[src/rtl/pwm_ramp_ctrl.sv]
// rtl/pwm_ramp_ctrl.sv - soft-start/fade sequencer for the PWM wave_length/high_time inputs
//
// Accepts a ramp command (period, target duty, step) and walks high_time
// toward the target by one step per PWM period. Outputs only change on a
// last_cycle edge, so the PWM never sees a mid-period reconfiguration.
//
// Optional feature macro: PWM_RAMP_DWELL_EN (adds cmd_dwell; RAMP steps only
// every cmd_dwell+1 periods). Default build: a step on every last_cycle.
//
// Ports:
//   clk, reset_n          clock, asynchronous active-low reset
//   cmd_valid/cmd_ready   command handshake (ready only in IDLE)
//   cmd_wave_length       new PWM period minus 1
//   cmd_target            target high_time
//   cmd_step              per-period step, 0 = jump straight to target
//   cmd_dwell             (PWM_RAMP_DWELL_EN) extra periods between steps
//   abort                 stop ramp, hold current outputs
//   last_cycle            PWM end-of-period pulse
//   wave_length/high_time to the PWM
//   busy                  not IDLE
//   done                  one-cycle pulse when high_time reaches target

module pwm_ramp_ctrl #(
    parameter int               WIDTH    = 16,
    parameter logic [WIDTH-1:0] WL_RESET = 16'hFFFF
) (
    input  logic             clk,
    input  logic             reset_n,
    input  logic             cmd_valid,
    output logic             cmd_ready,
    input  logic [WIDTH-1:0] cmd_wave_length,
    input  logic [WIDTH-1:0] cmd_target,
    input  logic [WIDTH-1:0] cmd_step,
`ifdef PWM_RAMP_DWELL_EN
    input  logic [7:0]       cmd_dwell,
`endif
    input  logic             abort,
    input  logic             last_cycle,
    output logic [WIDTH-1:0] wave_length,
    output logic [WIDTH-1:0] high_time,
    output logic             busy,
    output logic             done
);

    typedef enum logic [1:0] {
        IDLE = 2'd0,
        SYNC = 2'd1,
        RAMP = 2'd2
    } state_t;

    state_t           state;
    logic [WIDTH-1:0] lat_wl;
    logic [WIDTH-1:0] lat_tgt;
    logic [WIDTH-1:0] lat_step;

    logic [WIDTH:0]   up_sum;
    logic [WIDTH:0]   dn_lim;
    logic [WIDTH-1:0] next_ht;
    logic             reach;
    logic             step_en;

    assign cmd_ready = (state == IDLE);
    assign busy      = (state != IDLE);

    // One extra bit on both sums so saturation is decided before any wrap.
    assign up_sum = {1'b0, high_time} + {1'b0, lat_step};
    assign dn_lim = {1'b0, lat_tgt} + {1'b0, lat_step};

    always_comb begin
        next_ht = lat_tgt;
        if (lat_step != '0 && lat_tgt > high_time) begin
            if (up_sum < {1'b0, lat_tgt})
                next_ht = up_sum[WIDTH-1:0];
        end else if (lat_step != '0 && lat_tgt < high_time) begin
            if ({1'b0, high_time} >= dn_lim)
                next_ht = high_time - lat_step;
        end
    end

    assign reach = (next_ht == lat_tgt);

`ifdef PWM_RAMP_DWELL_EN
    logic [7:0] lat_dwell;
    logic [7:0] dwell_cnt;

    // Counts last_cycle pulses since the previous applied step.
    assign step_en = (dwell_cnt == lat_dwell);

    always_ff @(posedge clk or negedge reset_n) begin
        if (!reset_n) begin
            lat_dwell <= '0;
            dwell_cnt <= '0;
        end else begin
            if (state == IDLE && cmd_valid) begin
                lat_dwell <= cmd_dwell;
                dwell_cnt <= '0;
            end else if (state == SYNC && !abort && last_cycle) begin
                dwell_cnt <= '0;
            end else if (state == RAMP && !abort && last_cycle) begin
                if (step_en)
                    dwell_cnt <= '0;
                else
                    dwell_cnt <= dwell_cnt + 8'd1;
            end
        end
    end
`else
    assign step_en = 1'b1;
`endif

    always_ff @(posedge clk or negedge reset_n) begin
        if (!reset_n) begin
            state       <= IDLE;
            lat_wl      <= '0;
            lat_tgt     <= '0;
            lat_step    <= '0;
            wave_length <= WL_RESET;
            high_time   <= '0;
            done        <= 1'b0;
        end else begin
            done <= 1'b0;
            case (state)
                IDLE: begin
                    if (cmd_valid) begin
                        lat_wl   <= cmd_wave_length;
                        lat_tgt  <= cmd_target;
                        lat_step <= cmd_step;
                        state    <= SYNC;
                    end
                end
                SYNC: begin
                    // abort beats a coincident last_cycle; latched period is dropped.
                    if (abort) begin
                        state <= IDLE;
                    end else if (last_cycle) begin
                        wave_length <= lat_wl;
                        high_time   <= next_ht;
                        if (reach) begin
                            done  <= 1'b1;
                            state <= IDLE;
                        end else begin
                            state <= RAMP;
                        end
                    end
                end
                RAMP: begin
                    if (abort) begin
                        state <= IDLE;
                    end else if (last_cycle && step_en) begin
                        high_time <= next_ht;
                        if (reach) begin
                            done  <= 1'b1;
                            state <= IDLE;
                        end
                    end
                end
                default: state <= IDLE;
            endcase
        end
    end

endmodule

[config.mk]
export PLATFORM = asap7
export DESIGN_NAME = pwm_ramp_ctrl
export DESIGN_NICKNAME = d
export VERILOG_FILES = /design/src/rtl/pwm_ramp_ctrl.sv
export SDC_FILE = /design/constraint.sdc
export NUM_CORES = 1
export LEC_CHECK = 0
export BUFFER_PORTS_ARGS = -buffer_cell BUFx2_ASAP7_75t_R
export CAP_MARGIN = 15
export CORE_ASPECT_RATIO = 1.1
export CORE_MARGIN = 1
export CORE_UTILIZATION = 66
export CORNER = WC
export CTS_CLUSTER_DIAMETER = 10
export DETAILED_ROUTE_END_ITERATION = 6
export MAX_ROUTING_LAYER = M5
export PLACE_DENSITY = 0.88
export REMOVE_ABC_BUFFERS = 1
export SETUP_SLACK_MARGIN = 5.0
export SLEW_MARGIN = 10
export SYNTH_ARGS = -nofsm -noshare
export SYNTH_HDL_FRONTEND = slang
export SYNTH_SLANG_ARGS = --single-unit
export TNS_END_PERCENT = 100
[constraint.sdc]
# times in ps, capacitances in fF
create_clock -name clk -period 1790 [get_ports clk]
set_clock_uncertainty 20 [all_clocks]
set_input_delay 89.5 -clock clk [delete_from_list [all_inputs] [get_ports clk]]
set_output_delay 89.5 -clock clk [all_outputs]
set_load 10 [all_outputs]
==> results.sh, run 1 <==
export IMPL_routed_wl_m3_mm=1.57
export IMPL_place_gp_congestion=0.710
export IMPL_io_buffers=87
export IMPL_yosysWarnings=1
export IMPL_wl_per_cell_um=2.24
export IMPL_first_iter_violations=342
export IMPL_dieWidth_um=15.6
export IMPL_grt_max_degree=61
export IMPL_tightest_slew_ps=241
export IMPL_wl_m4_um=324
export IMPL_fillers=1047
export IMPL_cp_start_kind="register"
export IMPL_min_period_ps=1154
export IMPL_synth_yosys_seq_area_share_pct=23.5
export IMPL_die_height_um=17.0
export IMPL_clockBufferDepth=2
export IMPL_ys_seq_elements=83
export IMPL_path_clk_slew_ps=44
export IMPL_setup_tns_final_ps=0
export IMPL_wirelength_m2_um=954
export IMPL_hpwl_mm=2.24
export IMPL_rows=55
export IMPL_cp_arrival_ps=1207
export IMPL_tritoncts="done"
export IMPL_io_pins=88
export IMPL_maxSlewHeadroom_pct=24.7
export IMPL_outcome="finished clean"
export IMPL_synth_area_um2=134
export IMPL_top_layer="M5"
export IMPL_ant_nets=0
export IMPL_vias=10620
export IMPL_nets=1264
export IMPL_hold_viol_final=0
export IMPL_cts_htree_levels=3
export IMPL_placed_area_um2=141
export IMPL_timing_fmax_mhz=867
export IMPL_synth_main_ff_cell="DFFASRHQNx1"
export IMPL_synth_cell_types=56
export IMPL_min_path_type="input pin to register"
export IMPL_setup_viol=0
export IMPL_postSynthCellCount=1048
export IMPL_slowest_delay_ps=141
export IMPL_avgSynthCellArea_um2=0.128
export IMPL_path_cells="INVx1 > FAx1 > MAJx2 > MAJx2 > AO211x2 > AND4x1 > OA21x2 > AOI211x1 > AO222x2 > OA211x2 > OR3x1 > NOR2x1 > AO22x1 > AO222x2 > AO211x2 > OA31x2"
export IMPL_drive_gt1_share_pct=42.8
export IMPL_grt_overflow=0
export IMPL_critPathCaptureType="register"
export IMPL_die_area_um2=264
export IMPL_drc=0
export IMPL_cts_buffers=9
export IMPL_rsz0062_at_grt="false"
export IMPL_crit_fanout=15
export IMPL_drt_pass1_iter_count=7
export IMPL_syn2layout_area_growth_pct=9.01
export IMPL_path_class="register to register"
export IMPL_avgViaCountPerCell=8.03
export IMPL_synth_async_sr_flop_share_pct=100
export IMPL_period_share_pct=64.5
export IMPL_grt_pass1_wl_mm=4.64
export IMPL_cp_required_ps=1843
export IMPL_routed_wirelength_mm=2.96
export IMPL_grt_pass1_vias=9454
export IMPL_core_area_um2=201
export IMPL_initial_utilization_pct=66.7
export IMPL_fin_area_um2=146
export IMPL_grt_usage_pct=17.4
export IMPL_cap_violations=0
export IMPL_cts_sinks=83
export IMPL_slowest_stage="DFFASRHQNx1"
export IMPL_root_buffer="BUFx4"
export IMPL_clock_latency_ps=99
export IMPL_diodes=0
export IMPL_maxSlewViolCount=0
## logic make-up (layout without fill, tap and decap cells)
logic type / count (synthesis) / in the layout / share of synthesized area, %
xor+xnor: 117 / 117 / 14.0
other cells: 1 / 83 / 0.0326
buf+inv: 159 / 242 / 7.94
simple gates: 328 / 328 / 22.6
compound gates: 314 / 314 / 27.3
flops: 83 / 83 / 23.5
fa+ha+maj: 46 / 46 / 4.66
## critical path: cells and delay by family (launching register included)
kind	cells	cell delay, ps
adder cells (fa/ha/maj)	3	176
AND/OR/NAND/NOR	3	237
flip-flops	1	141
AO/OA/AOI/OAI	9	481
buffers and inverters	1	69
## registers in the layout, summed over array words and instances (netlist names)
name         cells
lat_tgt         16
done             1
wave_length     16
lat_wl          16
state            2
high_time       16
lat_step        16
## cell type report
type,count,area [um2],share of cell area [%]
clock buffers,10,0.991,0.678
clock inverters,6,0.816,0.558
inverters,84,3.70,2.53
multi-input cells,805,92.0,62.9
flip-flops and latches,83,31.5,21.5
well taps,110,3.21,2.19
tie cells,83,3.63,2.48
repair buffers,142,10.4,7.14
## cell usage after synthesis, types with 29 or more instances
| cell type | count | area share [%] |
|---|---|---|
| DFFASRHQNx1 | 83 | 23 |
| NOR2x1 | 67 | 4.4 |
| AND3x1 | 35 | 2.3 |
| MAJx2 | 43 | 4.2 |
| OA21x2 | 56 | 4.3 |
| NAND2x1 | 71 | 4.6 |
| INVx1 | 82 | 2.7 |
| AO21x1 | 102 | 6.7 |
| XNOR2x2 | 79 | 9.4 |
| XOR2x2 | 37 | 4.4 |
| OR3x1 | 29 | 1.9 |
| OA211x2 | 33 | 2.9 |
| BUFx2 | 48 | 2.6 |
| AND2x2 | 48 | 3.1 |
## cell usage in the layout, fill, tap and decap left out, types with 5 or more instances in the layout
cell type / Yosys / layout
BUFx2: 48 / 140
BUFx4: 1 / 10
NOR2x1: 67 / 67
OAI21x1: 15 / 15
AOI211x1: 5 / 5
OR3x1: 29 / 29
AO211x2: 7 / 7
AO221x2: 5 / 5
OA211x2: 33 / 33
OR4x1: 6 / 6
OR5x1: 10 / 10
INVx1: 82 / 82
OA22x2: 5 / 5
AO222x2: 5 / 5
XOR2x2: 37 / 37
XNOR2x2: 79 / 79
AO221x1: 14 / 14
AND3x1: 35 / 35
TIEHIx1: 1 / 83
OR2x2: 22 / 22
MAJx2: 43 / 43
NAND2x1: 71 / 71
DFFASRHQNx1: 83 / 83
AO21x1: 102 / 102
AOI22x1: 9 / 9
OA21x2: 56 / 56
AO22x1: 15 / 15
OAI22x1: 7 / 7
AOI21x1: 22 / 22
AND4x1: 19 / 19
AND2x2: 48 / 48
## per-layer routing
layer	vias to the layer above	GRT usage (%)
M7	-	-
M3	782	30.0
M1	3904	-
M4	128	2.08
M6	0	-
M5	0	3.26
M2	5806	29.4
## stage by stage
stage	setup WS [ps]	instances	hold slack, ps	util [%]
2_1_floorplan	670	1055	26.7	-
3_3_place_gp	680	1258	84.7	70.0
3_5_place_dp	668	1258	86.0	70.0
4_1_cts	653	1322	0.422	72.6
5_1_grt	614	1323	8.55	72.7
6_report	636	1323	12.4	72.7
## path summary, 6_finish.rpt
check	startpoint	end	slack, ps	cells past startpoint
min in group asynchronous	reset_n	lat_step[9]$_DFFE_PN0P_	14	2
hold reg to reg	lat_wl[3]$_DFFE_PN0P_	wave_length[3]$_DFFE_PN1P_	78	2
setup reg to reg	lat_step[1]$_DFFE_PN0P_	state[1]$_DFFE_PN0P_	636	16
hold / removal	cmd_wave_length[13]	lat_wl[13]$_DFFE_PN0P_	12	4
max in group asynchronous	reset_n	wave_length[2]$_DFFE_PN1P_	1497	3
setup / recovery	lat_step[1]$_DFFE_PN0P_	state[1]$_DFFE_PN0P_	636	16
## timing repair
| item | 4_1_cts | 5_1_grt |
|---|---|---|
| endpoints found under the setup margin | 0 | 0 |
| hold buffers | 48 | 1 |
| endpoints found under the hold margin | 57 | 1 |
| setup buffers | 0 | 0 |
| gates resized for setup | 0 | 0 |
Power of run 1 is left out: the tool's default activity adds up to more than one toggle a clock period on the data nets, which glitch-free logic cannot reach.
==> run 2: changes to the inputs <==
CORE_UTILIZATION = 62   (was 66)
PLACE_DENSITY = 0.83   (was 0.88)
clock period = 1147 ps   (was 1790 ps; I/O delays follow)
==> run 2 against run 1 <==
Hold slack got worse by 8.9 ps. Utilization fell by 0.32 points. Final cell count rose by 6.7%. Largest cell class unchanged. Critical path type unchanged.
==> results.sh, run 2 (same netlist as run 1, synthesis figures left out) <==
export IMPL_outcome="finished clean"
export IMPL_place_inst=1291
export IMPL_die_height_um=17.4
export IMPL_syn2layout_area_growth_pct=14.0
export IMPL_post_place_ws_ps=101
export IMPL_place_gp_congestion=0.728
export IMPL_cts_resized_gates=0
export IMPL_crit_fanout=15
export IMPL_nets=1350
export IMPL_wirelength_m2_mm=1.02
export IMPL_root_buffer="BUFx4"
export IMPL_grt_pass1_vias=9835
export IMPL_wl_per_cell_um=2.21
export IMPL_setup_ws_ps=83.2
export IMPL_dieWidth_um=16.0
export IMPL_holdPathStages=5
export IMPL_path_cells="INVx1 > FAx1 > MAJx2 > MAJx2 > AO211x2 > AND4x1 > OA21x2 > AOI211x1 > AO222x2 > OA211x2 > OR3x1 > NOR2x1 > AO22x1 > AO222x2 > AO211x2 > OA31x2"
export IMPL_drc=0
export IMPL_drive_gt1_share_pct=46.6
export IMPL_diodes=0
export IMPL_hold_viol_final=0
export IMPL_cts_sinks=83
export IMPL_timing_fmax_mhz=940
export IMPL_grt_overflow=0
export IMPL_core_area_um2=211
export IMPL_io_buffers=87
export IMPL_hpwl_mm=2.37
export IMPL_io_pins=88
export IMPL_slowest_stage="NOR2x1"
export IMPL_cts_buffers=9
export IMPL_path_clk_slew_ps=45
export IMPL_slowest_delay_ps=107
export IMPL_routed_wirelength_mm=3.12
export IMPL_setup_tns_final_ps=0
export IMPL_grt_max_degree=65
export IMPL_min_path_type="input pin to register"
export IMPL_clockBufferDepth=2
export IMPL_reg2reg_depth=16
export IMPL_period_share_pct=92.7
export IMPL_cp_start_kind="register"
export IMPL_ant_nets=0
export IMPL_hold_buffers=103
export IMPL_initial_utilization_pct=63.4
export IMPL_grt_pass1_wl_mm=4.88
export IMPL_post_cts_setup_buffers=0
export IMPL_cp_arrival_ps=1120
export IMPL_cts_htree_levels=3
export IMPL_rows=56
export IMPL_rsz0062_at_grt="false"
export IMPL_setup_viol=0
export IMPL_min_period_ps=1064
export IMPL_fin_cells=1411
export IMPL_final_cell_mix="BUFx2, AO21x1, DFFASRHQNx1, TIEHIx1, INVx1"
export IMPL_first_iter_violations=265
export IMPL_wl_m4_um=330
export IMPL_cap_violations=0
export IMPL_avgViaCountPerCell=7.73
export IMPL_path_class="register to register"
export IMPL_critPathCaptureType="register"
export IMPL_grt_usage_pct=17.4
export IMPL_tritoncts="done"
export IMPL_clock_latency_ps=101
export IMPL_vias=10903
export IMPL_routed_wl_m3_mm=1.68
export IMPL_die_area_um2=279
export IMPL_cp_required_ps=1203
export IMPL_maxSlewHeadroom_pct=27.9
export IMPL_tightest_slew_ps=231
export IMPL_drt_pass1_iter_count=4
export IMPL_maxSlewViolCount=0
export IMPL_mostFrequentLayoutCell="BUFx2"
## run 2: cell types whose count changed in the layout (fill, tap and decap cells not counted)
| cell | change |
|---|---|
| CKINVDCx5p33 | +1 |
| BUFx10 | +1 |
| INVx5 | +1 |
| BUFx3 | -1 |
| BUFx2 | +86 |
| INVx3 | -2 |
## run 2: through the flow
step / utilization (%) / area (um2) / hold slack [ps]
2_1_floorplan: - / 131 / -5.49
3_3_place_gp: 67.7 / 143 / 73.5
3_5_place_dp: 67.7 / 143 / 73.7
4_1_cts: 72.3 / 153 / 1.41
5_1_grt: 72.3 / 153 / 0.812
6_report: 72.3 / 153 / 3.44
## run 2: per-layer routing
metal  up-vias  track usage [%]  share of wire (%)
M7           -                -                  0
M6           0                -                  0
M5           0             2.73                2.8
M4          98             2.39                 11
M3         791             30.5                 54
M2        5938             28.8                 33
M1        4076                -                  -
## run 2: worst paths after layout
kind                                               endpoint                    start  slack [ps]
worst min-delay path                 lat_wl[13]$_DFFE_PN0P_      cmd_wave_length[13]           3
worst max-delay path                   state[1]$_DFFE_PN0P_  lat_step[1]$_DFFE_PN0P_          83
max in group asynchronous       wave_length[10]$_DFFE_PN1P_                  reset_n         871
worst max register to register         state[1]$_DFFE_PN0P_  lat_step[1]$_DFFE_PN0P_          83
min in group asynchronous           lat_tgt[13]$_DFFE_PN0P_                  reset_n          16
worst min register to register   wave_length[3]$_DFFE_PN1P_    lat_wl[3]$_DFFE_PN0P_          79
## run 2: worst max-delay path: cells and delay by family (launching register included)
family,cells,cell delay [ps]
buffers and inverters,1,41
flip-flops,1,94
adder cells (fa/ha/maj),3,162
AO/OA/AOI/OAI,9,483
AND/OR/NAND/NOR,3,237
## run 2: cell type report
cell class,instances,area (um2)
well taps,112,3.27
fillers,1056,58.5
inverters,84,3.70
flip-flops and latches,83,31.5
tie cells,83,3.63
repair buffers,228,16.7
clock inverters,6,1.09
clock buffers,10,1.12
multi-input cells,805,92.0
Power of run 2 is left out for the same reason.
==> run 3: changes to the inputs <==
CTS_BUF_LIST = BUFx8_ASAP7_75t_R   (was unset)
GPL_ROUTABILITY_DRIVEN = 0   (was unset)
==> run 3 against run 2 <==
Via count down 3.3%. Utilization down 1.6 points. Final cell count down 3.8%. Critical path depth unchanged. Wire length down 2.9%. Global-route usage down 0.41 points. Setup slack worse by 1.8 ps. Non-clock buffer count down 54. Maximum frequency down 0.17%. Highest routed layer unchanged.
==> results.sh, run 3 (same netlist as run 1, synthesis figures left out) <==
export IMPL_root_buffer="BUFx8"
export IMPL_tightest_slew_ps=230
export IMPL_wl_per_cell_um=2.23
export IMPL_grt_pass1_vias=9628
export IMPL_initial_utilization_pct=63.4
export IMPL_die_area_um2=279
export IMPL_cts_resized_gates=0
export IMPL_syn2layout_area_growth_pct=11.5
export IMPL_setup_ws_ps=81.4
export IMPL_post_place_ws_ps=101
export IMPL_cts_sinks=83
export IMPL_min_period_ps=1066
export IMPL_cp_required_ps=1178
export IMPL_cap_violations=0
export IMPL_grt_pass1_wl_mm=4.78
export IMPL_ant_nets=0
export IMPL_tritoncts="done"
export IMPL_die_height_um=17.4
export IMPL_routed_wirelength_mm=3.03
export IMPL_rsz0062_at_grt="false"
export IMPL_critPathCaptureType="register"
export IMPL_first_iter_violations=276
export IMPL_drive_gt1_share_pct=44.3
export IMPL_rows=56
export IMPL_path_cells="INVx1 > FAx1 > MAJx2 > MAJx2 > AO211x2 > AND4x1 > OA21x2 > AOI211x1 > AO222x2 > OA211x2 > OR3x1 > NOR2x1 > AO221x2 > AO22x1 > OR5x1 > OA31x2"
export IMPL_path_class="register to register"
export IMPL_setup_viol=0
export IMPL_cp_arrival_ps=1097
export IMPL_timing_fmax_mhz=938
export IMPL_cp_start_kind="register"
export IMPL_core_area_um2=211
export IMPL_clock_latency_ps=82
export IMPL_drc=0
export IMPL_routed_wl_m3_mm=1.63
export IMPL_postLayoutCoreUtil_pct=70.7
export IMPL_grt_overflow=0
export IMPL_avgViaCountPerCell=7.77
export IMPL_critPathTopFamily="compound AO/OA/AOI/OAI gates"
export IMPL_cp_common_cell="MAJx2"
export IMPL_io_pins=88
export IMPL_clockBufferDepth=2
export IMPL_maxSlewHeadroom_pct=28.1
export IMPL_hpwl_mm=2.37
export IMPL_mostFrequentLayoutCell="BUFx2"
export IMPL_crit_fanout=15
export IMPL_slowest_delay_ps=108
export IMPL_cts_buffers=9
export IMPL_wirelength_m2_mm=1.00
export IMPL_path_clk_slew_ps=28
export IMPL_min_path_type="input pin to register"
export IMPL_setup_tns_final_ps=0
export IMPL_grt_max_degree=65
export IMPL_hold_viol_final=0
export IMPL_vias=10544
export IMPL_cp_num_buf_inv=1
export IMPL_diodes=0
export IMPL_outcome="finished clean"
export IMPL_maxSlewViolCount=0
export IMPL_nets=1296
export IMPL_final_cell_mix="BUFx2, AO21x1, DFFASRHQNx1, TIEHIx1, INVx1"
export IMPL_slowest_stage="NOR2x1"
export IMPL_grt_usage_pct=17.0
export IMPL_dieWidth_um=16.0
export IMPL_io_buffers=87
export IMPL_wl_m4_um=305
export IMPL_drt_pass1_iter_count=4
export IMPL_post_cts_setup_buffers=0
export IMPL_period_share_pct=92.9
export IMPL_cts_htree_levels=3
==> run 3: changes by cell type in the layout (fill, tap and decap cells not counted), sizes merged <==
cell  before  now
BUF      238  183
INV       88   89
==> run 3: layer usage <==
layer  GRT usage [%]  share of wire (%)
M7                 -                  0
M6                 -                  0
M5              3.00                3.0
M4              1.93                 10
M3              29.7                 54
M2              28.3                 33
==> run 3: timing repair <==
item	4_1_cts	5_1_grt
hold endpoints to repair	59	0
endpoints found under the setup margin	0	0
hold buffers	50	0
==> run 3: tightest hold or removal path: stages <==
cell and delay [ps]:
BUFx2 27, OR3x1 29, AOI21x1 14
==> run 3: area by class of cell <==
class                      count  area, um2
clock buffer                   9       1.57
clock inverter                 7       1.15
fill                        1095       61.9
inverter                      84       3.70
multi-input combinational    805       92.0
sequential                    83       31.5
tap                          112       3.27
tie                           83       3.63
timing repair buffer         174       12.8
==> run 3: path summary, 6_finish.rpt <==
check	start	end	slack (ps)	depth (start not counted)
worst max-delay path	lat_step[1]$_DFFE_PN0P_	state[1]$_DFFE_PN0P_	81	16
worst min-delay path	abort	state[0]$_DFFE_PN0P_	4	3
worst max register to register	lat_step[1]$_DFFE_PN0P_	state[1]$_DFFE_PN0P_	81	16
worst min register to register	lat_wl[3]$_DFFE_PN0P_	wave_length[3]$_DFFE_PN1P_	82	2
max in group asynchronous	reset_n	wave_length[7]$_DFFE_PN1P_	842	3
min in group asynchronous	reset_n	lat_wl[2]$_DFFE_PN0P_	13	2
==> run 3: metrics by stage <==
step / cell area (um2) / cells / hold slack, ps
2_1_floorplan: 131 / 1055 / -5.49
3_3_place_gp: 143 / 1291 / 73.5
6_report: 150 / 1357 / 3.54
3_5_place_dp: 143 / 1291 / 73.7
5_1_grt: 150 / 1357 / 4.03
4_1_cts: 150 / 1357 / 2.97
Power of run 3 is left out for the same reason.
